Note: the PDK is modified. The flow below ran on ASAP7 with modified .lib files, in which the cells' delays, pin capacitances and power were randomly rescaled. The results are therefore not those of the original ASAP7. The other PDK files (.lef, .gds, wire RC) are unchanged.

==> src/rtl/dac_pkg.sv <==
// Shared types and constants for the quad 12-bit DAC serial back-end.
// Frame layout is {pad, cmd, addr, sample, pad}, sent MSB first.
package dac_pkg;

   typedef enum logic [1:0] {
      ST_CLEAR = 2'd0,
      ST_IDLE  = 2'd1,
      ST_SHIFT = 2'd2,
      ST_HOLD  = 2'd3
   } state_t;

   localparam int FRAME_W  = 32;
   localparam int PAD_HI_W = 8;
   localparam int PAD_LO_W = 4;

   localparam logic [3:0] CMD_WRITE_UPDATE = 4'h3;
   localparam logic [3:0] CMD_NOP          = 4'hF;
   localparam logic [3:0] ADDR_ALL         = 4'hF;

   function automatic logic [FRAME_W-1:0] frame_word(
      input logic [3:0]  cmd,
      input logic [3:0]  addr,
      input logic [11:0] data
   );
      return {{PAD_HI_W{1'b0}}, cmd, addr, data, {PAD_LO_W{1'b0}}};
   endfunction

endpackage

==> src/rtl/dac_spi_tx_sck_divider.sv <==
// Half-period tick generator for the DAC serial clock.
// Counter is held at zero while disabled so every frame starts aligned.
module sck_divider #(
   parameter int CLK_DIV = 2
) (
   input  logic clk,
   input  logic rst,
   input  logic en,
   output logic tick
);

   localparam int CW = $clog2(CLK_DIV) + 1;
   localparam logic [CW-1:0] LAST = CW'(CLK_DIV - 1);

   logic [CW-1:0] cnt;

   always_ff @(posedge clk) begin
      if (rst || !en) begin
         cnt <= '0;
      end else if (cnt == LAST) begin
         cnt <= '0;
      end else begin
         cnt <= cnt + 1'b1;
      end
   end

   assign tick = en && (cnt == LAST);

endmodule

==> src/rtl/dac_spi_tx.sv <==
// SPI transmitter for the quad 12-bit DAC: one 32-bit frame per update,
// clear pulse after reset, minimum chip-select high time between frames.
module dac_spi_tx
   import dac_pkg::*;
#(
   parameter int CLK_DIV     = 2,
   parameter int CLR_CYCLES  = 16,
   parameter int CS_HIGH_MIN = 4
) (
   input  logic        clk,
   input  logic        rst,
   input  logic        in_valid,
   output logic        in_ready,
   input  logic [3:0]  in_cmd,
   input  logic [3:0]  in_addr,
   input  logic [11:0] in_data,
   output logic        done,
   output logic        spi_sck,
   output logic        spi_mosi,
   output logic        dac_cs,
   output logic        dac_clr
);

   localparam int CNT_MAX = (CLR_CYCLES > CS_HIGH_MIN) ? CLR_CYCLES : CS_HIGH_MIN;
   localparam int CNT_W   = $clog2(CNT_MAX + 1);
   localparam logic [CNT_W-1:0] CLR_LAST  = CNT_W'(CLR_CYCLES - 1);
   localparam logic [CNT_W-1:0] HOLD_LAST = CNT_W'(CS_HIGH_MIN - 1);

   state_t             state;
   state_t             state_d;
   logic [CNT_W-1:0]   cnt;
   logic [4:0]         bit_cnt;
   logic [FRAME_W-1:0] shreg;
   logic [FRAME_W-1:0] word;
   logic               shift_en;
   logic               tick;
   logic               accept;
   logic               last_bit;
   logic               cs_d;
   logic               clr_d;
   logic               rdy_d;
   logic               done_d;

   assign word     = frame_word(in_cmd, in_addr, in_data);
   assign shift_en = (state == ST_SHIFT);
   assign accept   = in_valid && in_ready;
   assign last_bit = tick && spi_sck && (bit_cnt == 5'd31);

   sck_divider #(.CLK_DIV(CLK_DIV)) u_div (
      .clk  (clk),
      .rst  (rst),
      .en   (shift_en),
      .tick (tick)
   );

   // State, clear/hold counter and the registered pin decodes.
   always_ff @(posedge clk) begin
      if (rst) begin
         state    <= ST_CLEAR;
         cnt      <= '0;
         dac_cs   <= 1'b1;
         dac_clr  <= 1'b0;
         in_ready <= 1'b0;
         done     <= 1'b0;
      end else begin
         state <= state_d;
         if (state_d == state && (state == ST_CLEAR || state == ST_HOLD)) begin
            cnt <= cnt + 1'b1;
         end else begin
            cnt <= '0;
         end
         dac_cs   <= cs_d;
         dac_clr  <= clr_d;
         in_ready <= rdy_d;
         done     <= done_d;
      end
   end

   always_comb begin
      state_d = state;
      unique case (state)
         ST_CLEAR: if (cnt == CLR_LAST)  state_d = ST_IDLE;
         ST_IDLE:  if (accept)           state_d = ST_SHIFT;
         ST_SHIFT: if (last_bit)         state_d = ST_HOLD;
         ST_HOLD:  if (cnt == HOLD_LAST) state_d = ST_IDLE;
         default:                        state_d = ST_CLEAR;
      endcase
   end

   always_comb begin
      cs_d   = (state_d != ST_SHIFT);
      clr_d  = (state_d != ST_CLEAR);
      rdy_d  = (state_d == ST_IDLE);
      done_d = (state == ST_SHIFT) && (state_d == ST_HOLD);
   end

   // shreg holds the bits still to be sent after the one on spi_mosi.
   always_ff @(posedge clk) begin
      if (rst) begin
         spi_sck  <= 1'b0;
         spi_mosi <= 1'b0;
         bit_cnt  <= '0;
         shreg    <= '0;
      end else if (accept) begin
         spi_sck  <= 1'b0;
         spi_mosi <= word[FRAME_W-1];
         bit_cnt  <= '0;
         shreg    <= {word[FRAME_W-2:0], 1'b0};
      end else if (shift_en && tick) begin
         if (!spi_sck) begin
            spi_sck <= 1'b1;
         end else if (bit_cnt == 5'd31) begin
            spi_sck  <= 1'b0;
            spi_mosi <= 1'b0;
         end else begin
            spi_sck  <= 1'b0;
            spi_mosi <= shreg[FRAME_W-1];
            shreg    <= {shreg[FRAME_W-2:0], 1'b0};
            bit_cnt  <= bit_cnt + 5'd1;
         end
      end
   end

endmodule
==> config.mk <==
export PLATFORM = asap7
export DESIGN_NAME = dac_spi_tx
export DESIGN_NICKNAME = d
export VERILOG_FILES = /design/src/rtl/dac_pkg.sv /design/src/rtl/dac_spi_tx_sck_divider.sv /design/src/rtl/dac_spi_tx.sv
export SDC_FILE = /design/constraint.sdc
export NUM_CORES = 1
export LEC_CHECK = 0
export ABC_AREA = 0
export BC_NLDM_LIB_FILES = /design/modified/asap7sc7p5t_AO_RVT_FF_nldm_211120.lib /design/modified/asap7sc7p5t_INVBUF_RVT_FF_nldm_220122.lib /design/modified/asap7sc7p5t_OA_RVT_FF_nldm_211120.lib /design/modified/asap7sc7p5t_SIMPLE_RVT_FF_nldm_211120.lib /design/modified/asap7sc7p5t_SEQ_RVT_FF_nldm_220123.lib
export BUFFER_PORTS_ARGS = -buffer_cell BUFx2_ASAP7_75t_R
export CELL_PAD_IN_SITES_DETAIL_PLACEMENT = 2
export CELL_PAD_IN_SITES_GLOBAL_PLACEMENT = 2
export CORE_MARGIN = 2
export CORE_UTILIZATION = 41
export CORNER = BC
export DETAILED_ROUTE_END_ITERATION = 7
export GPL_ROUTABILITY_DRIVEN = 0
export PLACE_DENSITY = 0.93
export RECOVER_POWER = 100
export SETUP_SLACK_MARGIN = 5.0
export SLEW_MARGIN = 25
export SYNTH_ARGS = -nofsm -noshare
export SYNTH_HDL_FRONTEND = slang
export SYNTH_SLANG_ARGS = --single-unit
export TNS_END_PERCENT = 30
==> constraint.sdc <==
# times in ps, capacitances in fF
create_clock -name clk -period 736 [get_ports clk]
set_clock_uncertainty 10 [all_clocks]
set_input_delay 73.6 -clock clk [delete_from_list [all_inputs] [get_ports clk]]
set_output_delay 73.6 -clock clk [all_outputs]
set_load 5 [all_outputs]
==> asap7_excerpts/config.mk <==
# Excerpt of asap7/config.mk
# The design's config.mk overrides what is set with ?=.
export DONT_USE_CELLS          = *x1p*_ASAP7* *xp*_ASAP7*
export DONT_USE_CELLS          += SDF* ICG*
export IO_PLACER_H             ?= M4
export IO_PLACER_V             ?= M5
export MIN_ROUTING_LAYER       ?= M2
export MIN_CLK_ROUTING_LAYER   ?= M4
export MAX_ROUTING_LAYER       ?= M7
==> asap7_excerpts/tech.lef <==
# Excerpt of asap7/lef/asap7_tech_1x_201209.lef
LAYER M1
  TYPE ROUTING ;
  DIRECTION VERTICAL ;
  PITCH 0.036 ;
  WIDTH 0.018 ;
END M1
LAYER M2
  TYPE ROUTING ;
  DIRECTION HORIZONTAL ;
  WIDTH 0.018 ;
  PITCH 0.045 0.036 ;
END M2
LAYER M3
  TYPE ROUTING ;
  DIRECTION VERTICAL ;
  PITCH 0.036 ;
  WIDTH 0.018 ;
END M3
LAYER M4
  TYPE ROUTING ;
  DIRECTION HORIZONTAL ;
  PITCH 0.048 ;
  WIDTH 0.024 ;
END M4
LAYER M5
  TYPE ROUTING ;
  DIRECTION VERTICAL ;
  PITCH 0.048 ;
  WIDTH 0.024 ;
END M5
LAYER M6
  TYPE ROUTING ;
  DIRECTION HORIZONTAL ;
  PITCH 0.064 ;
  WIDTH 0.032 ;
END M6
LAYER M7
  TYPE ROUTING ;
  DIRECTION VERTICAL ;
  PITCH 0.064 ;
  WIDTH 0.032 ;
  TYPE ROUTING ;
  DIRECTION VERTICAL ;
END M7
# Excerpt of asap7/lef/asap7sc7p5t_28_R_1x_220121a.lef
SITE asap7sc7p5t
  CLASS CORE ;
  SIZE 0.054 BY 0.270 ;
END asap7sc7p5t
==> asap7_excerpts/setRC.tcl <==
# Excerpt of asap7/setRC.tcl
# Resistance in kohm and capacitance in fF, per um of wire. Final timing uses extracted values instead.
set_layer_rc -layer M2 -resistance 4.62311E-02 -capacitance 1.84542E-01
set_layer_rc -layer M3 -resistance 3.63251E-02 -capacitance 1.53955E-01
set_layer_rc -layer M4 -resistance 2.03083E-02 -capacitance 1.89434E-01
set_layer_rc -layer M5 -resistance 1.93005E-02 -capacitance 1.71593E-01
set_layer_rc -layer M6 -resistance 1.18619E-02 -capacitance 1.76146E-01
set_layer_rc -layer M7 -resistance 1.25311E-02 -capacitance 1.47030E-01
set_wire_rc -signal -resistance 3.23151E-02 -capacitance 1.73323E-01
set_wire_rc -clock -resistance 5.13971E-02 -capacitance 1.44549E-01
==> asap7_excerpts/modified/cells.lib <==
/* modified .lib (not the original values) */
/* Excerpt of the modified library that the flow read. Cells: for some kinds of gate, the type with
   the most total area after synthesis of the first run. Some cells of the worst setup path after
   layout of the first run are included. Delay tables are given for some arcs of that path, cut to
   the rows and columns near its slews and loads. Of an arc's conditions, only those that set its
   delay on the path are kept. Further tables are examples, with their first few index points only.
   Units and nominal conditions, the same in each file, are given once. Other cells, attributes and
   tables are omitted. */
/* /design/modified/asap7sc7p5t_AO_RVT_FF_nldm_211120.lib (modified) */
library (asap7sc7p5t_AO_RVT_FF_nldm_211120) {
  delay_model : table_lookup;
  capacitive_load_unit (1,ff);
  leakage_power_unit : "1pW";
  time_unit : "1ps";
  voltage_unit : "1V";
  nom_voltage : 0.77;
  lu_table_template (delay_template_7x7_x1) {
    variable_1 : input_net_transition;
    variable_2 : total_output_net_capacitance;
  }
  power_lut_template (power_template_7x7_x1) {
    variable_1 : input_transition_time;
    variable_2 : total_output_net_capacitance;
  }
  cell (AOI211x1_ASAP7_75t_R) {
    area : 0.17496;
    leakage_power () {
      value : 113.143;
    }
    pin (Y) {
      direction : output;
      function : "(!A1 * !B * !C) + (!A2 * !B * !C)";
      timing () {
        related_pin : "A1";
        timing_sense : negative_unate;
        timing_type : combinational;
        cell_rise (delay_template_7x7_x1) {
          index_1 ("5, 10");
          index_2 ("0.72, 1.44");
          values ( \
            "12.6109, 16.2206", \
            "13.9874, 17.6136" \
          );
        }
      }
      internal_power () {
        related_pin : "C";
        when : "(!A1 * !A2 * !B)";
        rise_power (power_template_7x7_x1) {
          index_1 ("5, 10");
          index_2 ("0.72, 1.44, 2.88");
          values ( \
            "0.320485, 0.326073, 0.331107", \
            "0.313336, 0.317131, 0.322319" \
          );
        }
      }
    }
    pin (A1) {
      direction : input;
      capacitance : 1.09892;
    }
    pin (A2) {
      direction : input;
      capacitance : 1.1964;
    }
    pin (B) {
      direction : input;
      capacitance : 1.17009;
    }
    pin (C) {
      direction : input;
      capacitance : 1.27162;
    }
  }
}
/* /design/modified/asap7sc7p5t_INVBUF_RVT_FF_nldm_220122.lib (modified) */
library (asap7sc7p5t_INVBUF_RVT_FF_nldm_211120) {
  lu_table_template (delay_template_7x7_x1) {
    variable_1 : input_net_transition;
    variable_2 : total_output_net_capacitance;
  }
  cell (BUFx2_ASAP7_75t_R) {
    area : 0.0729;
    leakage_power () {
      value : 113.072;
    }
    pin (Y) {
      direction : output;
      function : "A";
      timing () {
        related_pin : "A";
        timing_sense : positive_unate;
        timing_type : combinational;
        cell_rise (delay_template_7x7_x1) {
          index_1 ("5, 10, 20");
          index_2 ("1.44, 2.88, 5.76");
          values ( \
            "15.0146, 17.7206, 22.5189", \
            "16.8187, 19.5178, 24.319", \
            "20.016, 22.6982, 27.4873" \
          );
        }
      }
    }
    pin (A) {
      direction : input;
      capacitance : 0.652057;
    }
  }
  cell (INVx1_ASAP7_75t_R) {
    area : 0.04374;
    leakage_power () {
      value : 86.1068;
    }
    pin (Y) {
      direction : output;
      function : "!A";
      timing () {
        related_pin : "A";
        timing_sense : negative_unate;
        timing_type : combinational;
        cell_fall (delay_template_7x7_x1) {
          index_1 ("20, 40");
          index_2 ("5.76, 11.52, 23.04");
          values ( \
            "42.4984, 68.8708, 122.072", \
            "54.4998, 81.8138, 134.944" \
          );
        }
      }
    }
    pin (A) {
      direction : input;
      capacitance : 0.779436;
    }
  }
}
/* /design/modified/asap7sc7p5t_OA_RVT_FF_nldm_211120.lib (modified) */
library (asap7sc7p5t_OA_RVT_FF_nldm_211120) {
  lu_table_template (delay_template_7x7_x1) {
    variable_1 : input_net_transition;
    variable_2 : total_output_net_capacitance;
  }
  cell (OA211x2_ASAP7_75t_R) {
    area : 0.11664;
    leakage_power () {
      value : 174.693;
    }
    pin (Y) {
      direction : output;
      function : "(A1 * B * C) + (A2 * B * C)";
      timing () {
        related_pin : "C";
        timing_sense : positive_unate;
        timing_type : combinational;
        when : "(A1 * !A2 * B)";
        cell_rise (delay_template_7x7_x1) {
          index_1 ("20, 40, 80");
          index_2 ("1.44, 2.88");
          values ( \
            "41.2987, 46.6006", \
            "45.1996, 50.6119", \
            "50.545, 56.06" \
          );
        }
      }
    }
    pin (A1) {
      direction : input;
      capacitance : 0.606106;
    }
    pin (A2) {
      direction : input;
      capacitance : 0.638869;
    }
    pin (B) {
      direction : input;
      capacitance : 0.489459;
    }
    pin (C) {
      direction : input;
      capacitance : 0.500932;
    }
  }
}
/* /design/modified/asap7sc7p5t_SIMPLE_RVT_FF_nldm_211120.lib (modified) */
library (asap7sc7p5t_SIMPLE_RVT_FF_nldm_250407) {
  lu_table_template (delay_template_7x7) {
    variable_1 : input_net_transition;
    variable_2 : total_output_net_capacitance;
  }
  power_lut_template (power_template_7x7) {
    variable_1 : input_transition_time;
    variable_2 : total_output_net_capacitance;
  }
  cell (AND2x2_ASAP7_75t_R) {
    area : 0.08748;
    pin (Y) {
      direction : output;
      function : "(A * B)";
      timing () {
        related_pin : "B";
        timing_sense : positive_unate;
        timing_type : combinational;
        cell_rise (delay_template_7x7) {
          index_1 ("160, 320");
          index_2 ("5.76, 11.52, 23.04");
          values ( \
            "46.766, 56.2337, 74.2351", \
            "54.8289, 64.4881, 82.5493" \
          );
        }
      }
    }
    pin (A) {
      direction : input;
      capacitance : 0.656011;
    }
    pin (B) {
      direction : input;
      capacitance : 0.669333;
    }
  }
  cell (AND3x1_ASAP7_75t_R) {
    area : 0.08748;
    cell_leakage_power : 150.244;
    leakage_power () {
      value : 150.244;
    }
    pin (Y) {
      direction : output;
      function : "(A * B * C)";
      internal_power () {
        related_pin : "C";
        rise_power (power_template_7x7) {
          index_1 ("5, 10, 20");
          index_2 ("0.72, 1.44");
          values ( \
            "0.49249, 0.505864", \
            "0.477968, 0.491198", \
            "0.464494, 0.473149" \
          );
        }
      }
    }
    pin (A) {
      direction : input;
      capacitance : 0.757854;
    }
    pin (B) {
      direction : input;
      capacitance : 0.710439;
    }
    pin (C) {
      direction : input;
      capacitance : 0.748684;
    }
  }
  cell (NAND2x1_ASAP7_75t_R) {
    area : 0.08748;
    cell_leakage_power : 92.739;
    leakage_power () {
      value : 92.739;
    }
    pin (Y) {
      direction : output;
      function : "(!A) + (!B)";
      timing () {
        related_pin : "A";
        timing_sense : negative_unate;
        timing_type : combinational;
        cell_rise (delay_template_7x7) {
          index_1 ("80, 160");
          index_2 ("11.52, 23.04");
          values ( \
            "128.707, 191.218", \
            "173.966, 248.442" \
          );
        }
      }
    }
    pin (A) {
      direction : input;
      capacitance : 1.14372;
    }
    pin (B) {
      direction : input;
      capacitance : 1.14538;
    }
  }
  cell (NOR2x1_ASAP7_75t_R) {
    area : 0.08748;
    cell_leakage_power : 65.1395;
    leakage_power () {
      value : 65.1395;
    }
    pin (Y) {
      direction : output;
      function : "(!A * !B)";
      timing () {
        related_pin : "A";
        timing_sense : negative_unate;
        timing_type : combinational;
        cell_rise (delay_template_7x7) {
          index_1 ("5, 10, 20");
          index_2 ("0.72, 1.44");
          values ( \
            "13.0424, 16.6736", \
            "15.3851, 19.1322", \
            "18.4033, 22.8709" \
          );
        }
      }
    }
    pin (A) {
      direction : input;
      capacitance : 1.18749;
    }
    pin (B) {
      direction : input;
      capacitance : 1.20357;
    }
  }
  cell (OR3x1_ASAP7_75t_R) {
    area : 0.08748;
    cell_leakage_power : 109.21;
    leakage_power () {
      value : 109.21;
    }
    pin (Y) {
      direction : output;
      function : "(A) + (B) + (C)";
      timing () {
        related_pin : "A";
        timing_sense : positive_unate;
        timing_type : combinational;
        cell_rise (delay_template_7x7) {
          index_1 ("5, 10");
          index_2 ("0.72, 1.44, 2.88");
          values ( \
            "11.2836, 13.6347, 18.0414", \
            "12.8732, 15.2272, 19.6423" \
          );
        }
      }
    }
    pin (A) {
      direction : input;
      capacitance : 0.614473;
    }
    pin (B) {
      direction : input;
      capacitance : 0.576396;
    }
    pin (C) {
      direction : input;
      capacitance : 0.607492;
    }
  }
  cell (XNOR2x2_ASAP7_75t_R) {
    area : 0.16038;
    cell_leakage_power : 415.242;
    leakage_power () {
      value : 415.242;
    }
    pin (Y) {
      direction : output;
      function : "(A * B) + (!A * !B)";
      timing () {
        related_pin : "A";
        timing_sense : non_unate;
        timing_type : combinational;
        cell_rise (delay_template_7x7) {
          index_1 ("5, 10");
          index_2 ("1.44, 2.88, 5.76");
          values ( \
            "33.3838, 37.0343, 43.5883", \
            "35.244, 38.9032, 45.4506" \
          );
        }
      }
    }
    pin (A) {
      direction : input;
      capacitance : 1.07142;
    }
    pin (B) {
      direction : input;
      capacitance : 1.0042;
    }
  }
}
/* /design/modified/asap7sc7p5t_SEQ_RVT_FF_nldm_220123.lib (modified) */
library (asap7sc7p5t_SEQ_RVT_FF_nldm_220123) {
  lu_table_template (delay_template_7x7) {
    variable_1 : input_net_transition;
    variable_2 : total_output_net_capacitance;
  }
  power_lut_template (passive_power_template_7x1) {
    variable_1 : input_transition_time;
  }
  cell (DFFHQNx1_ASAP7_75t_R) {
    area : 0.2916;
    leakage_power () {
      value : 180.838;
    }
    pin (QN) {
      direction : output;
      function : "IQN";
      timing () {
        related_pin : "CLK";
        timing_sense : non_unate;
        timing_type : rising_edge;
        cell_rise (delay_template_7x7) {
          index_1 ("20, 40, 80");
          index_2 ("1.44, 2.88, 5.76");
          values ( \
            "59.364, 67.2058, 80.3359", \
            "64.7091, 72.5482, 85.6767", \
            "71.6553, 79.4959, 92.6264" \
          );
        }
      }
    }
    pin (CLK) {
      direction : input;
      capacitance : 0.422828;
      internal_power () {
        when : "(!D * !QN)";
        fall_power (passive_power_template_7x1) {
          index_1 ("5, 10, 20");
          values ( \
            "0.744537, 0.738527, 0.733178" \
          );
        }
      }
    }
    pin (D) {
      direction : input;
      capacitance : 0.503293;
    }
    ff (IQN,IQNN) {
      clocked_on : "CLK";
      next_state : "!D";
    }
  }
}
Results with the modified .lib:
## Yosys cells after proc, flatten, opt, wreduce, memory -nomap -nowiden

Cells that the tools add are included.

| storage, ports and cells | value |
|---|---|
| memories | 0 |
| output and inout port bits | 6 |
| latch bits | 0 |
| bits in read-only memories | 0 |
| flip-flop bits (word level) | 47 |
| memory bits (writable) | 0 |

| cells by class | value |
|---|---|
| div/mod/pow operators | 0 |
| equality and inequality tests | 12 |
| multiplexer cells | 11 |
| reduce and logical (&&, ||, !) cells | 20 |
| shifts and indexed selects | 0 |
| add/subtract/negate cells | 3 |
| bitwise gates (word level) | 2 |
| multiply operators | 0 |
| $lt $le $gt $ge | 0 |

Operator list:

| kind | number |
|---|---|
| 2-to-1 mux 25 bit | 4 |
| adder 5 x 1 -> 5 bit, second input constant | 2 |
| 2-to-1 mux 2 bit | 4 |
| one-hot mux 2 bit (4 select lines) | 1 |
| logical AND 1 bit | 7 |
| equality test 2 x 1 -> 1 bit, second input constant | 3 |
| equality test 2 bit, second input constant | 3 |
| AND reduction 3 bit | 2 |
| nonzero test 2 bit | 3 |
| OR reduction 2 bit | 3 |
| equality test 5 x 2 -> 1 bit, second input constant | 1 |
| equality test 5 x 4 -> 1 bit, second input constant | 1 |
| equality test 5 bit, second input constant | 1 |
| inequality test 2 bit, second input constant | 2 |
| adder 2 x 1 -> 2 bit, second input constant | 1 |
| equality test 2 bit | 1 |
| zero test 2 bit | 1 |
| logical OR 1 bit | 2 |
| 2-to-1 mux 1 bit | 2 |
| inverter 1 bit | 2 |
| AND reduction 2 bit | 1 |
| zero test 1 bit | 1 |

## Logic depth before layout (Yosys ltp)

Gate-level depths: netlist of the first run.

| depth | value |
|---|---|
| depth after elaboration | 10 |
| gate-level depth with buffers | 6 |
| gate-level depth less buffers | 4 |

## By module

A second synthesis of the first run with hierarchy kept.

| second synthesis, totals | value |
|---|---|
| cell total of the unflattened synthesis | 223 |
| area total of the unflattened synthesis | 30.268 um2 |

By module, submodules not included:

| module | cells each | area an instance (um2) | sequential area each (um2) | instances |
|---|---|---|---|---|
| dac_spi_tx | 215 | 29.247 | 13.122 | 1 |
| sck_divider | 8 | 1.021 | 0.583 | 1 |

## Worst setup path before layout of the first run

Ideal clock, no wire load.

| timing | value |
|---|---|
| path kind | flip-flop to flip-flop |
| start | register bit_cnt[0] |
| end | register in_ready |
| slack | 455.8 ps |
| clock period less this slack | 280.2 ps |
| data arrival time | 248.1 ps |
| setup time | 22.1 ps |
| stages on the path, launching flop included | 6 |
| path through | DFFHQNx1 > OR4x2 > NOR2x1 > BUFx3 > AO221x1 > AND3x2 |

| between the ends | value |
|---|---|
| word-level cells in the longest chain between the ends | 5 |

RTL lines:

| item | line | text |
|---|---|---|
| start, declared | dac_spi_tx.sv:32 | `logic [4:0] bit_cnt;` |
| start signal, assigned | dac_spi_tx.sv:119 | `bit_cnt <= bit_cnt + 5'd1;` |
| equality test 5 bit | dac_spi_tx.sv:47 | `assign last_bit = tick && spi_sck && (bit_cnt == 5'd31);` |
| logical AND 1 bit | dac_spi_tx.sv:47 |  |
| 2-to-1 mux 2 bit | dac_spi_tx.sv:84 | `ST_SHIFT: if (last_bit) state_d = ST_HOLD;` |
| one-hot mux 2 bit (4 select lines) | dac_spi_tx.sv:81 | `unique case (state)` |
| equality test 2 x 1 -> 1 bit | dac_spi_tx.sv:93 | `rdy_d = (state_d == ST_IDLE);` |
| end signal, assigned | dac_spi_tx.sv:74 | `in_ready <= rdy_d;` |
| end, declared | dac_spi_tx.sv:13 | `output logic in_ready,` |

No other way between the ends.
A chain may end at the register's enable or synchronous reset.

## Final worst setup path of the first run

| timing | value |
|---|---|
| start | register in_ready |
| end | register bit_cnt[0] |

| between the ends | value |
|---|---|
| word-level cells in the longest chain between the ends | 2 |

RTL lines:

| item | line | text |
|---|---|---|
| logical AND 1 bit | dac_spi_tx.sv:46 | `assign accept = in_valid && in_ready;` |
| OR reduction 2 bit (no line) | n/a |  |

No other way between the ends.

## The excerpt's cells in the synthesized netlist of the first run

Cells by type:

| library cell | number | total area (um2) |
|---|---|---|
| DFFHQNx1 | 47 | 13.705 |
| AOI211x1 | 14 | 2.449 |
| AND3x1 | 19 | 1.662 |
| OR3x1 | 17 | 1.487 |
| AND2x2 | 16 | 1.400 |
| INVx1 | 32 | 1.400 |
| OA211x2 | 12 | 1.400 |
| BUFx2 | 12 | 0.875 |
| NOR2x1 | 7 | 0.612 |
| NAND2x1 | 4 | 0.350 |
| XNOR2x2 | 1 | 0.160 |
| types not in the excerpt (22) | 75 | 7.917 |
| all cells | 256 | 33.417 |

## Worst setup path after layout of the first run, arc by arc

Loads are pin plus wire capacitance. Wire resistance can move a delay away from a plain table lookup.

| start of the path | value |
|---|---|
| path kind | flip-flop to flip-flop |
| clock arrival at the launching flip-flop | 47.3 ps |

Arcs:

| library cell | timing arc | transitions | wire delay to the input (ps) | input slew (ps) | fanout | load (fF) | cell delay (ps) | output arrival (ps) |
|---|---|---|---|---|---|---|---|---|
| DFFHQNx1 | CLK to QN | rise to rise | 0.0 | 32.5 | 3 | 2.52 | 68.5 | 115.8 |
| INVx1 | A to Y | rise to fall | 0.2 | 34.5 | 14 | 12.44 | 81.8 | 197.8 |
| NAND2x1 | A to Y | fall to rise | 1.2 | 136.7 | 18 | 13.89 | 174.8 | 373.8 |
| AND2x2 | B to Y | rise to rise | 1.2 | 231.6 | 17 | 13.86 | 61.6 | 436.6 |
| OA211x2 | C to Y | rise to rise | 4.4 | 60.4 | 1 | 0.55 | 44.5 | 485.5 |

| end of the path | value |
|---|---|
| data arrival time | 485.6 ps |
| data required time | 758.5 ps |
| slack | 272.9 ps |

Results with the modified .lib:
==> results, run 1 <==
- Counting I/O delays and the setup requirement, the final critical path takes about 460 ps.
- The clock latency reported for the late side of the worst-skew pair is approximately 48 ps.
- In the routed layout, each cell is associated on average with a via count of just under 7.
- In the finished design, the share of the clock period the worst path needs comes to roughly 63%.
- The total wire length after detailed routing is approximately 670 um.
- Synthesis produced a netlist whose cell count is roughly 260.
- After detailed routing, the wire length on M2 is around 280 um.
- The vertical die dimension is roughly 13 um.
- The final design instance area without fill is about 36 um2.
- Dividing the detail-routed wire length by the instance count gives ~2.0 um.
- Adding up every negative setup slack in the final design gives 0 ps.
- The number of vias after detailed routing is ~2300.
- Relative to the synthesized area, the layout overhead comes to 8.95%.
- The DRC violation count after routing is 0.
- Hold repair after CTS inserted 0 buffers.
- During placement, the flow inserted port buffers numbering 28.
- Data on the critical path arrives at its endpoint at just under 500 ps.
- The power density over the cells is roughly 4500 mW/mm2.
- The start of the worst register-to-register path is in_ready.
- After detailed routing, the M3 layer carries around 330 um of wire.
- The area of the core is 77.4 um2.
- Along the worst path, the maximum fanout reaches 18.
- The synthesized netlist occupies a cell area of 33.4 um2.
- In the final design database the tool counted slightly below 300 nets.
- The total half-perimeter wirelength after legalization and detailed placement is approximately 490 um.
- The number of buffers on the longest clock path is 2.
- The final max-slew violation count is 0.
- The worst hold path was traced through 3 stages.
- The routed length on M4 is 41 um.
- The share of the Yosys chip area taken by registers is between 40% and 50%.
- The run finished with clean final reports.
- For this design, the sink count on the clock tree is 47.
- The critical path required time is about 760 ps.
- The leakage power total is between 0.03 and 0.04 uW.
- The number of nets in the synthesized netlist is between 200 and 300.
- The flop and latch count out of synthesis is 47.
- Pin placement for this block handled 29 I/O pins.
- STA classifies the critical path startpoint as a register.
- The iteration-0 DRC count of the detailed router is a little under 80.
- The worst setup path category is reg2reg.
- The number of inserted diodes is 0.
- The path depth of the worst reg2reg path is 4.
- Setup repair after global routing left no endpoint under its margin.
- The number of buffers inserted during clock tree synthesis is 5.
- The number of detailed-routing iterations run before antenna repair is 2.
- The launch point of the worst hold path is in_cmd[3].
- The number of H-tree levels is 2.
- After clock tree synthesis, the clock-pin slew on the worst setup and hold paths is between 30 and 40 ps.
- For this configuration, the core starts out at a cell density of 43.1%.
- The floorplan step set the die width to 13.0 um.
- The TritonCTS clock tree is built.
- The placed instances occupy a cell area of 35.9 um2.
- The number of buffers inserted to repair setup after CTS is 0.
- The delay of the slowest cell on the worst path is 175 ps.
- Clock tree synthesis selected as its root buffer the cell BUFx2_ASAP7_75t_R.
- Setup violations remaining at the end of the flow were counted as 0.
- Walking the worst path, the cells encountered are INVx1 > NAND2x1 > AND2x2 > OA211x2.
- The final hold violation count is 0.
- The final global-route overflow total is 0.
- Derived from the worst setup path, the maximum achievable clock frequency is approximately 2.2 GHz.
- In this run the mean area of a mapped cell was 0.131 um2.
- The all-layer global routing usage is 4.94%.
- The first-pass GRT wire length is approximately 1.1 mm.
- The min-delay analysis places its worst path in the category in2reg.
- The via count of the first global-routing pass is between 2000 and 2500.
- The number of placement rows is 32.
- Max-cap violations in this run came to 0.
- The worst hold path terminates at shreg[24].
- The worst register-to-register path ends at bit_cnt[0].
- The fraction of final layout cells with drive strength greater than 1 is 28.0%.
- The actual transition at the worst max-transition pin is between 200 and 250 ps.
- The number of distinct standard cells referenced by the synthesized netlist is 33.
- The largest net degree at the start of global routing is 31.
- Once detail routing completed, the nets flagged for antenna violations numbered 0.
- The die area is 170 um2.
- The maximum resistive drop on vdd is about 0.9 mV.
- The post-CTS resize count is 0.
- The flop-to-flop setup slack is around 270 ps.
- The element type at the critical path end is a register.
- The slowest stage of the critical path is the NAND2x1_ASAP7_75t_R cell.
- For this run, the number of Yosys warnings is 1.
- The relative slew slack is 27.6%.
## state kept, by name (all words and copies together), names as in the netlist
signal,cells
shreg,27
in_ready,1
dac_cs,1
dac_clr,1
spi_mosi,1
spi_sck,1
u_div.cnt,2
done,1
state,2
bit_cnt,5
cnt,5
## cells in the final DEF, fill, tap and decap left out, drive strengths merged
cell and n:
AND2 16, AND3 20, AND4 5, AND5 2, AO21 21, AO221 1, AO32 11, AOI21 1
AOI211 14, AOI221 1, BUF 37, DFFHQN 47, INV 37, NAND2 5, NOR2 7, NOR3 1
OA21 4, OA211 12, OAI21 5, OR2 3, OR3 17, OR4 5, OR5 1, XNOR2 1
XOR2 1
## routing by layer
layer | vias up | part of all wire [%] | GRT usage [%]
M1 | 937 | - | -
M2 | 1268 | 41 | 11.0
M3 | 60 | 49 | 9.80
M4 | 22 | 6.1 | 1.62
M5 | 0 | 3.7 | 1.61
M6 | 0 | 0 | 0
M7 | - | 0 | 0
## where the power goes
part / internal, uW / total, uW / switching (uW)
registers: 98.2 / 99.3 / 1.02
logic: 5.95 / 10.7 / 4.72
clock network: 25.3 / 53.4 / 28.2
total: 129 / 163 / 33.9
## per-stage QoR
stage	std cells	worst slack, ps	hold slack (ps)	power (uW)	utilization, %
finish	339	273	38.8	163	47.0
global route	339	255	36.7	168	47.0
CTS	339	349	38.8	164	47.2
detailed placement	331	331	48.3	114	46.3
global placement	329	337	48.2	114	46.0
floorplan	256	456	45.2	110	-
## area by class of cell
class,count,area (um2)
inverters,36,1.57
multi-input cells,154,16.3
flip-flops and latches,47,13.7
clock inverters,1,0.0729
clock buffers,7,0.598
repair buffers,30,2.25
well taps,64,1.87
fillers,492,41.0
## worst max-delay path: cells and delay by family, from the launching register on
kind	cells	cell delay [ps]
simple gates	2	236
flops	1	68
buf+inv	1	82
compound gates	1	45
## logic make-up (layout without fill, tap and decap cells)
group | count (synthesis) | in the layout | share of synthesized area (%)
AO/OA/AOI/OAI | 70 | 70 | 25.2
XOR/XNOR | 2 | 2 | 0.960
buffers and inverters | 55 | 74 | 9.90
flip-flops | 47 | 47 | 41.0
AND/OR/NAND/NOR | 82 | 82 | 22.9
## synth_stat cells
cell                  instances  area [um2]
AND2x2_ASAP7_75t_R           16        1.40
AND3x1_ASAP7_75t_R           19        1.66
AND3x2_ASAP7_75t_R            1       0.102
AND4x1_ASAP7_75t_R            5       0.510
AND5x1_ASAP7_75t_R            2       0.233
AO21x1_ASAP7_75t_R           21        1.84
AO221x1_ASAP7_75t_R           1       0.146
AO32x1_ASAP7_75t_R           11        1.28
AOI211x1_ASAP7_75t_R         14        2.45
AOI21x1_ASAP7_75t_R           1       0.117
AOI221x1_ASAP7_75t_R          1       0.204
BUFx12f_ASAP7_75t_R           1       0.262
BUFx2_ASAP7_75t_R            12       0.875
BUFx3_ASAP7_75t_R             6       0.525
DFFHQNx1_ASAP7_75t_R         47        13.7
INVx1_ASAP7_75t_R            32        1.40
INVx2_ASAP7_75t_R             3       0.175
INVx3_ASAP7_75t_R             1      0.0729
NAND2x1_ASAP7_75t_R           4       0.350
NAND2x2_ASAP7_75t_R           1       0.146
NOR2x1_ASAP7_75t_R            7       0.612
NOR3x1_ASAP7_75t_R            1       0.160
OA211x2_ASAP7_75t_R          12        1.40
OA21x2_ASAP7_75t_R            4       0.408
OAI21x1_ASAP7_75t_R           5       0.583
OR2x2_ASAP7_75t_R             2       0.175
OR2x6_ASAP7_75t_R             1       0.175
OR3x1_ASAP7_75t_R            17        1.49
OR4x1_ASAP7_75t_R             4       0.408
OR4x2_ASAP7_75t_R             1       0.117
OR5x1_ASAP7_75t_R             1       0.117
XNOR2x2_ASAP7_75t_R           1       0.160
XOR2x2_ASAP7_75t_R            1       0.160
## worst max-delay path by stage
| stage | start | end | slack (ps) |
|---|---|---|---|
| after global routing | in_ready | bit_cnt[1] | 255 |
| after CTS | state[1] | bit_cnt[1] | 349 |
| after floorplan | bit_cnt[0] | in_ready | 456 |
| final | in_ready | bit_cnt[0] | 273 |
| after global placement | rst | bit_cnt[0] | 337 |
| after detailed placement | rst | shreg[25] | 331 |
Power figures use the tool's default switching activity.
==> run 2, diff against run 1 <==
CORE_UTILIZATION = 35   (was 41)
PLACE_DENSITY = 0.86   (was 0.93)
clock period = 410 ps   (was 736 ps; I/O delays follow)
Results with the modified .lib:
==> results, run 2 (synthesis gave the netlist of run 1 again) <==
- The run finished with clean final reports.
- The number of top-level design ports is 29.
- The remaining number of nets flagged by the antenna check after routing is 0.
- The clock reaches the later pin of the worst-skew pair after roughly 51 ps.
- The final period utilization is between 80% and 90%.
- The number of buffers on the longest clock path is 2.
- The post-detailed-route via-to-cell ratio is roughly 6.6.
- Grouping stages by cell kind, the critical path spends the most delay in simple AND/OR/NAND/NOR gates.
- After clock tree synthesis, the flow added hold-fix buffers numbering 0.
- The largest register by flop count is shreg.
- Setup repair after global routing left no endpoint under its margin.
- The smallest clock period supported by the final layout is computed as 361 ps.
- The commonest non-fill, non-tap cell in the layout is DFFHQNx1_ASAP7_75t_R.
- The count of port buffers added during placement is 28.
- The die is ~14 um tall.
- The final max-slew violation count was 0.
- The total half-perimeter wirelength after legalization and detailed placement is ~480 um.
- The slowest cell on the critical path is OR5x1_ASAP7_75t_R.
- The die covers ~190 um2.
- The routed length on M4 is around 39 um.
- In this run the static leakage power is around 0.038 uW.
- The wire length on M2 is roughly 280 um.
- The clock drives 47 sinks.
- The layout overhead on the synthesized area is 10.9%.
- The number of buffers inserted to repair setup after CTS is 0.
- The startpoint type of the worst setup path is a register.
- The starting utilization of the core area is 36.6%.
- The number of vias after detailed routing is approximately 2300.
- Leaving out fill and tap cells, the most frequent cells in the layout are 47 x DFFHQNx1_ASAP7_75t_R, 35 x INVx1_ASAP7_75t_R, 35 x BUFx2_ASAP7_75t_R.
- At the pin with the least slew margin, the transition time is about 140 ps.
- The share of the core filled with cells in the final layout is around 41%.
- Hold timing on the final database bottoms out at a slack of about 5.4 ps.
- The first global-routing pass estimated roughly 1.1 mm of wire.
- The total length of routed M3 wires is ~320 um.
- The worst-case IR drop observed on VDD is ~1.6 mV.
- The largest net degree at the start of global routing is 24.
- The internal power is between 200 and 250 uW.
- After detailed routing, the number of remaining DRC violations is 0.
- Sequential cells account for around three fifths of the total power.
- The tool flagged a number of max-cap violations equal to 0.
- The largest fanout of any net on the critical path is 23.
- The critical path required time is ~430 ps.
- Fill cells in the final layout number around 580.
- The element type at the critical path end is a register.
- The worst setup path category is reg2reg.
- Clock-pin slew was measured on the worst setup and hold paths at 37 ps.
- The net count of the finished layout is roughly 300.
- The all-layer global routing usage is under 10%.
- Setup violations remaining at the end of the flow were counted as 0.
- Registers take approximately 14 um2.
- The worst pin sits at a relative slew slack of between 50% and 60%.
- Cells with a size suffix above 1 make up 29.7% of the layout.
- The min-delay analysis places its worst path in the category in2reg.
- In this run the clock root is driven by a BUFx2_ASAP7_75t_R.
- In this run switching power makes up roughly 22% of total power.
- Combinational logic burns 6.3% of the power.
- The post-CTS resize count is 0.
- In this run the power density over the cells is between 8000 and 9000 mW/mm2.
- The top achievable clock speed is approximately 2.8 GHz.
- In this run, the number of DRC markers left after iteration 0 of detailed routing was 76.
- The final hold violation count is 0.
- The region available for standard cell placement spans slightly above 90 um2.
- The summed negative setup slack over all endpoints is 0 ps.
- Together, buffers and inverters on the worst path number 2.
- The number of inserted diodes is 0.
- The register with the most flip-flops in the layout has 27 of them.
- TritonCTS built the clock tree.
- The final global-route overflow total is 0.
- The power after layout is around 300 uW.
- The routed wirelength normalized by instance count is 1.89 um.
- The share of total power in the clock network is 35.2%.
- The largest registers in the layout are shreg (27), bit_cnt (5), cnt (5).
- The number of H-tree levels is 2.
- The number of buffers inserted during clock tree synthesis is 5.
- The area used by multi-input combinational logic is about 16 um2.
- Traced cell by cell, the critical path runs through INVx1 > OR5x1 > BUFx2 > OAI21x1 > OA211x2.
- Before antenna repair, the detailed router went through 2 iterations.
- The via count of the first global-routing pass is ~2400.
- The routed design has about 660 um of wire.
- In this run the core area contains 35 standard-cell rows.
- The net switching power is roughly 67 uW.
- In this run the horizontal extent of the chip is between 10 and 15 um.
- The delay of the slowest cell on the worst path is 95 ps.
- The arrival time of data at the critical path endpoint is roughly 390 ps.
-- run 2: final cells by class --
type                            instances  area share [%]
Inverter                               36            4.33
Timing Repair Buffer                   34            6.84
Tap cell                               70            5.51
Multi-Input combinational cell        154            44.3
Clock buffer                            6            1.61
Clock inverter                          2           0.472
Sequential cell                        47            37.0
-- run 2: layer usage --
layer | track usage, % | vias up | part of all wire [%]
M1 | - | 945 | -
M2 | 9.19 | 1256 | 42
M3 | 8.42 | 65 | 48
M4 | 1.68 | 20 | 5.9
M5 | 1.74 | 0 | 3.8
M6 | 0 | 0 | 0
M7 | 0 | - | 0
-- run 2: worst paths after layout --
kind / start / endpoint / slack, ps / cells after the start
worst max-delay path: state[0] / shreg[25] / 49 / 5
worst min-delay path: in_cmd[3] / shreg[24] / 5 / 3
worst max register to register: state[0] / shreg[25] / 49 / 5
worst min register to register: bit_cnt[3] / bit_cnt[3] / 51 / 1
-- run 2: power by group through the flow --
stage               registers, uW  logic [uW]  clock network (uW)
floorplan                     185        12.8                   0
detailed placement            185        19.5                   0
CTS                           178        19.5                 109
global placement              185        19.3                   0
global route                  179        20.2                 115
finish                        178        19.3                 107
-- run 2: worst reg2reg max path: stages (launching register included) --
cell	delay, ps
DFFHQNx1_ASAP7_75t_R	80
INVx1_ASAP7_75t_R	41
OR5x1_ASAP7_75t_R	95
BUFx2_ASAP7_75t_R	54
OAI21x1_ASAP7_75t_R	24
OA211x2_ASAP7_75t_R	42
-- run 2: stage by stage --
| stage | cells | area (um2) | setup WS (ps) |
|---|---|---|---|
| after global placement | 341 | 36.4 | 81.7 |
| final | 349 | 37.1 | 48.5 |
| after CTS | 349 | 37.1 | 65.5 |
| after global routing | 349 | 37.1 | 33.4 |
| after floorplan | 256 | 33.4 | 130 |
| after detailed placement | 341 | 36.4 | 77.2 |
==> run 3, diff against run 2 <==
CORE_UTILIZATION = 36   (was 35)
CTS_BUF_LIST = BUFx8_ASAP7_75t_R   (was unset)
PLACE_DENSITY = 0.87   (was 0.86)
Results with the modified .lib:
==> results, run 3 (synthesis gave the netlist of run 1 again) <==
- The via count of the first global-routing pass was ~2300.
- The largest fanout of any net on the critical path is 19.
- The time the final worst path needs with I/O delays and setup is 345 ps.
- The count of hold-fix buffers inserted at cts is 0.
- Leaving out fill and tap cells, the most frequent cell in the layout is DFFHQNx1_ASAP7_75t_R.
- The number of vias after detailed routing is 2267.
- In the detailed route, the total length drawn on M3 is slightly above 300 um.
- Compared with the post-synthesis result, the final layout area differs by 11.3%.
- The register with the most flip-flops in the layout has 27 of them.
- 29 I/O pins were placed.
- Leaving out fill and tap cells, the most frequent cells in the layout are 47 x DFFHQNx1_ASAP7_75t_R, 36 x INVx1_ASAP7_75t_R, 33 x BUFx2_ASAP7_75t_R.
- Across the VDD grid, the largest voltage drop is approximately 2.1 mV.
- The relative slew slack is approximately 67%.
- The critical path required time is approximately 430 ps.
- The path depth of the worst reg2reg path is 4.
- The power density over the cells is between 9000 and 10000 mW/mm2.
- The top achievable clock speed is between 2 and 3 GHz.
- The total overflow left after global routing is 0.
- Clock-pin slew was measured on the worst setup and hold paths at approximately 14 ps.
- The classification of the worst-slack hold path is in2reg.
- The die span in x is about 14 um.
- The clock latency reported for the late side of the worst-skew pair is around 43 ps.
- The start of the worst register-to-register path is bit_cnt[0].
- The number of inserted diodes is 0.
- Setup violations remaining at the end of the flow were counted as 0.
- Input and output buffers added on the ports amount to 28.
- The number of max-cap violations is 0.
- Prior to clock tree synthesis, the placed netlist has a worst setup slack of about 92 ps.
- Of the cells placed in the final design, the portion with a size suffix greater than 1 is 28.8%.
- The number of buffers on the longest clock path is 2.
- Clock tree synthesis selected as its root buffer the cell BUFx8_ASAP7_75t_R.
- The worst register-to-register path ends at bit_cnt[1].
- The post-CTS resize count is 0.
- The actual transition at the worst max-transition pin is about 110 ps.
- In this run the worst setup path begins at bit_cnt[0].
- TritonCTS built the clock tree.
- The worst setup path category is reg2reg.
- Measured along the y axis, the die boundary spans approximately 14 um.
- The first global-routing pass estimated 1.09 mm of wire.
- The flop-to-flop setup slack is 65 ps.
- Summed over all cells, the static leakage comes to between 0.03 and 0.04 uW.
- shreg holds more flip-flops than any other register.
- Across every metal layer, demand over resource in global routing totals around 4.4%.
- The summed negative setup slack over all endpoints is 0 ps.
- For this block, the initial DRC count from the detailed router was 77.
- The number of detailed-routing iterations run before antenna repair is 3.
- The worst hold path begins at in_data[9].
- The largest net degree at the start of global routing is 31.
- The routed wirelength normalized by instance count is 1.88 um.
- The area of the core is about 90 um2.
- The total wire length after detailed routing is roughly 650 um.
- Following the worst setup path forward leads to its endpoint at bit_cnt[1].
- The run finished with clean final reports.
- In the final layout, the registers with the most flip-flops are shreg (27), bit_cnt (5), cnt (5).
- STA classifies the critical path startpoint as a register.
- The layout has roughly 570 filler cells.
- The detail route stage leaves a number of antenna-violating nets equal to 0.
- The initial utilization of the core area, before any placement, comes to 37.0%.
- The final period utilization is a little over four fifths.
- The post-detailed-route via-to-cell ratio is 6.51.
- The TritonCTS sink count is 47.
- The routed length on M4 is roughly 39 um.
- The final net count is between 300 and 400.
- Clock tree synthesis inserted a total of 5 buffers.
- Data on the critical path arrives at its endpoint at 362 ps.
- The wire length on M2 is 285 um.
- In this run the number of H-tree levels came out at 2.
- The die area is 186 um2.
- The HPWL after detailed placement is 470 um.
- The smallest setup slack after layout is around 65 ps.
- Once the clock tree was built, the setup fixing pass inserted 0 buffers.
- The element type at the critical path end is a register.
- The DRC violation count after routing is 0.
- The number of placement rows is 35.
- The final hold violation count is 0.
- The final max-slew violation count is 0.
- Setup repair after global routing left no endpoint under its margin.
==> run 3: changes by cell type in the layout (fill, tap and decap cells not counted), sizes merged <==
cell,change
INV,-1
==> run 3: power breakdown <==
group          leakage [uW]  switching [uW]  internal, uW
Combinational        0.0276            8.63          10.6
Sequential          0.00924            1.80           177
Clock               0.00123            49.3          94.4
==> run 3: per-layer routing <==
metal | global-route usage (%) | vias up | share of wire, %
M1 | - | 944 | -
M2 | 10.0 | 1253 | 44
M3 | 8.58 | 54 | 47
M4 | 1.54 | 16 | 6.0
M5 | 1.40 | 0 | 3.2
M6 | 0 | 0 | 0
M7 | 0 | - | 0
==> run 3: layout make-up <==
| cell class | instances | area [um2] | area share [%] |
|---|---|---|---|
| clock buffer | 6 | 1.05 | 2.82 |
| clock inverter | 1 | 0.0437 | 0.118 |
| inverter | 36 | 1.60 | 4.31 |
| multi-input combinational | 154 | 16.3 | 43.7 |
| sequential | 47 | 13.7 | 36.8 |
| tap | 70 | 2.04 | 5.49 |
| timing repair buffer | 34 | 2.49 | 6.70 |
==> run 3: per-stage QoR <==
step | power [uW] | cell area [um2] | hold slack [ps] | std cells | util, %
after global routing | 350 | 37.2 | 14.8 | 348 | 41.2
after CTS | 344 | 37.5 | 15.3 | 348 | 41.5
after detailed placement | 205 | 36.4 | 48.5 | 341 | 40.3
after floorplan | 198 | 33.4 | 45.2 | 256 | -
final | 342 | 37.2 | 16.0 | 348 | 41.2
after global placement | 204 | 36.4 | 47.1 | 341 | 40.3
==> run 3: how the worst min path moves through the flow <==
stage / cells past startpoint / endpoint / slack [ps]
after floorplan: 1 / bit_cnt[3] / 45
after global placement: 1 / bit_cnt[3] / 47
after detailed placement: 1 / bit_cnt[3] / 49
after CTS: 3 / shreg[14] / 15
after global routing: 3 / shreg[17] / 15
final: 3 / shreg[14] / 16
==> run 3: critical path, cell delays in order, from the launching register on <==
cell and delay, ps:
DFFHQNx1_ASAP7_75t_R 70, OR4x2_ASAP7_75t_R 50, OR2x2_ASAP7_75t_R 44, NAND2x1_ASAP7_75t_R 83, OA211x2_ASAP7_75t_R 62
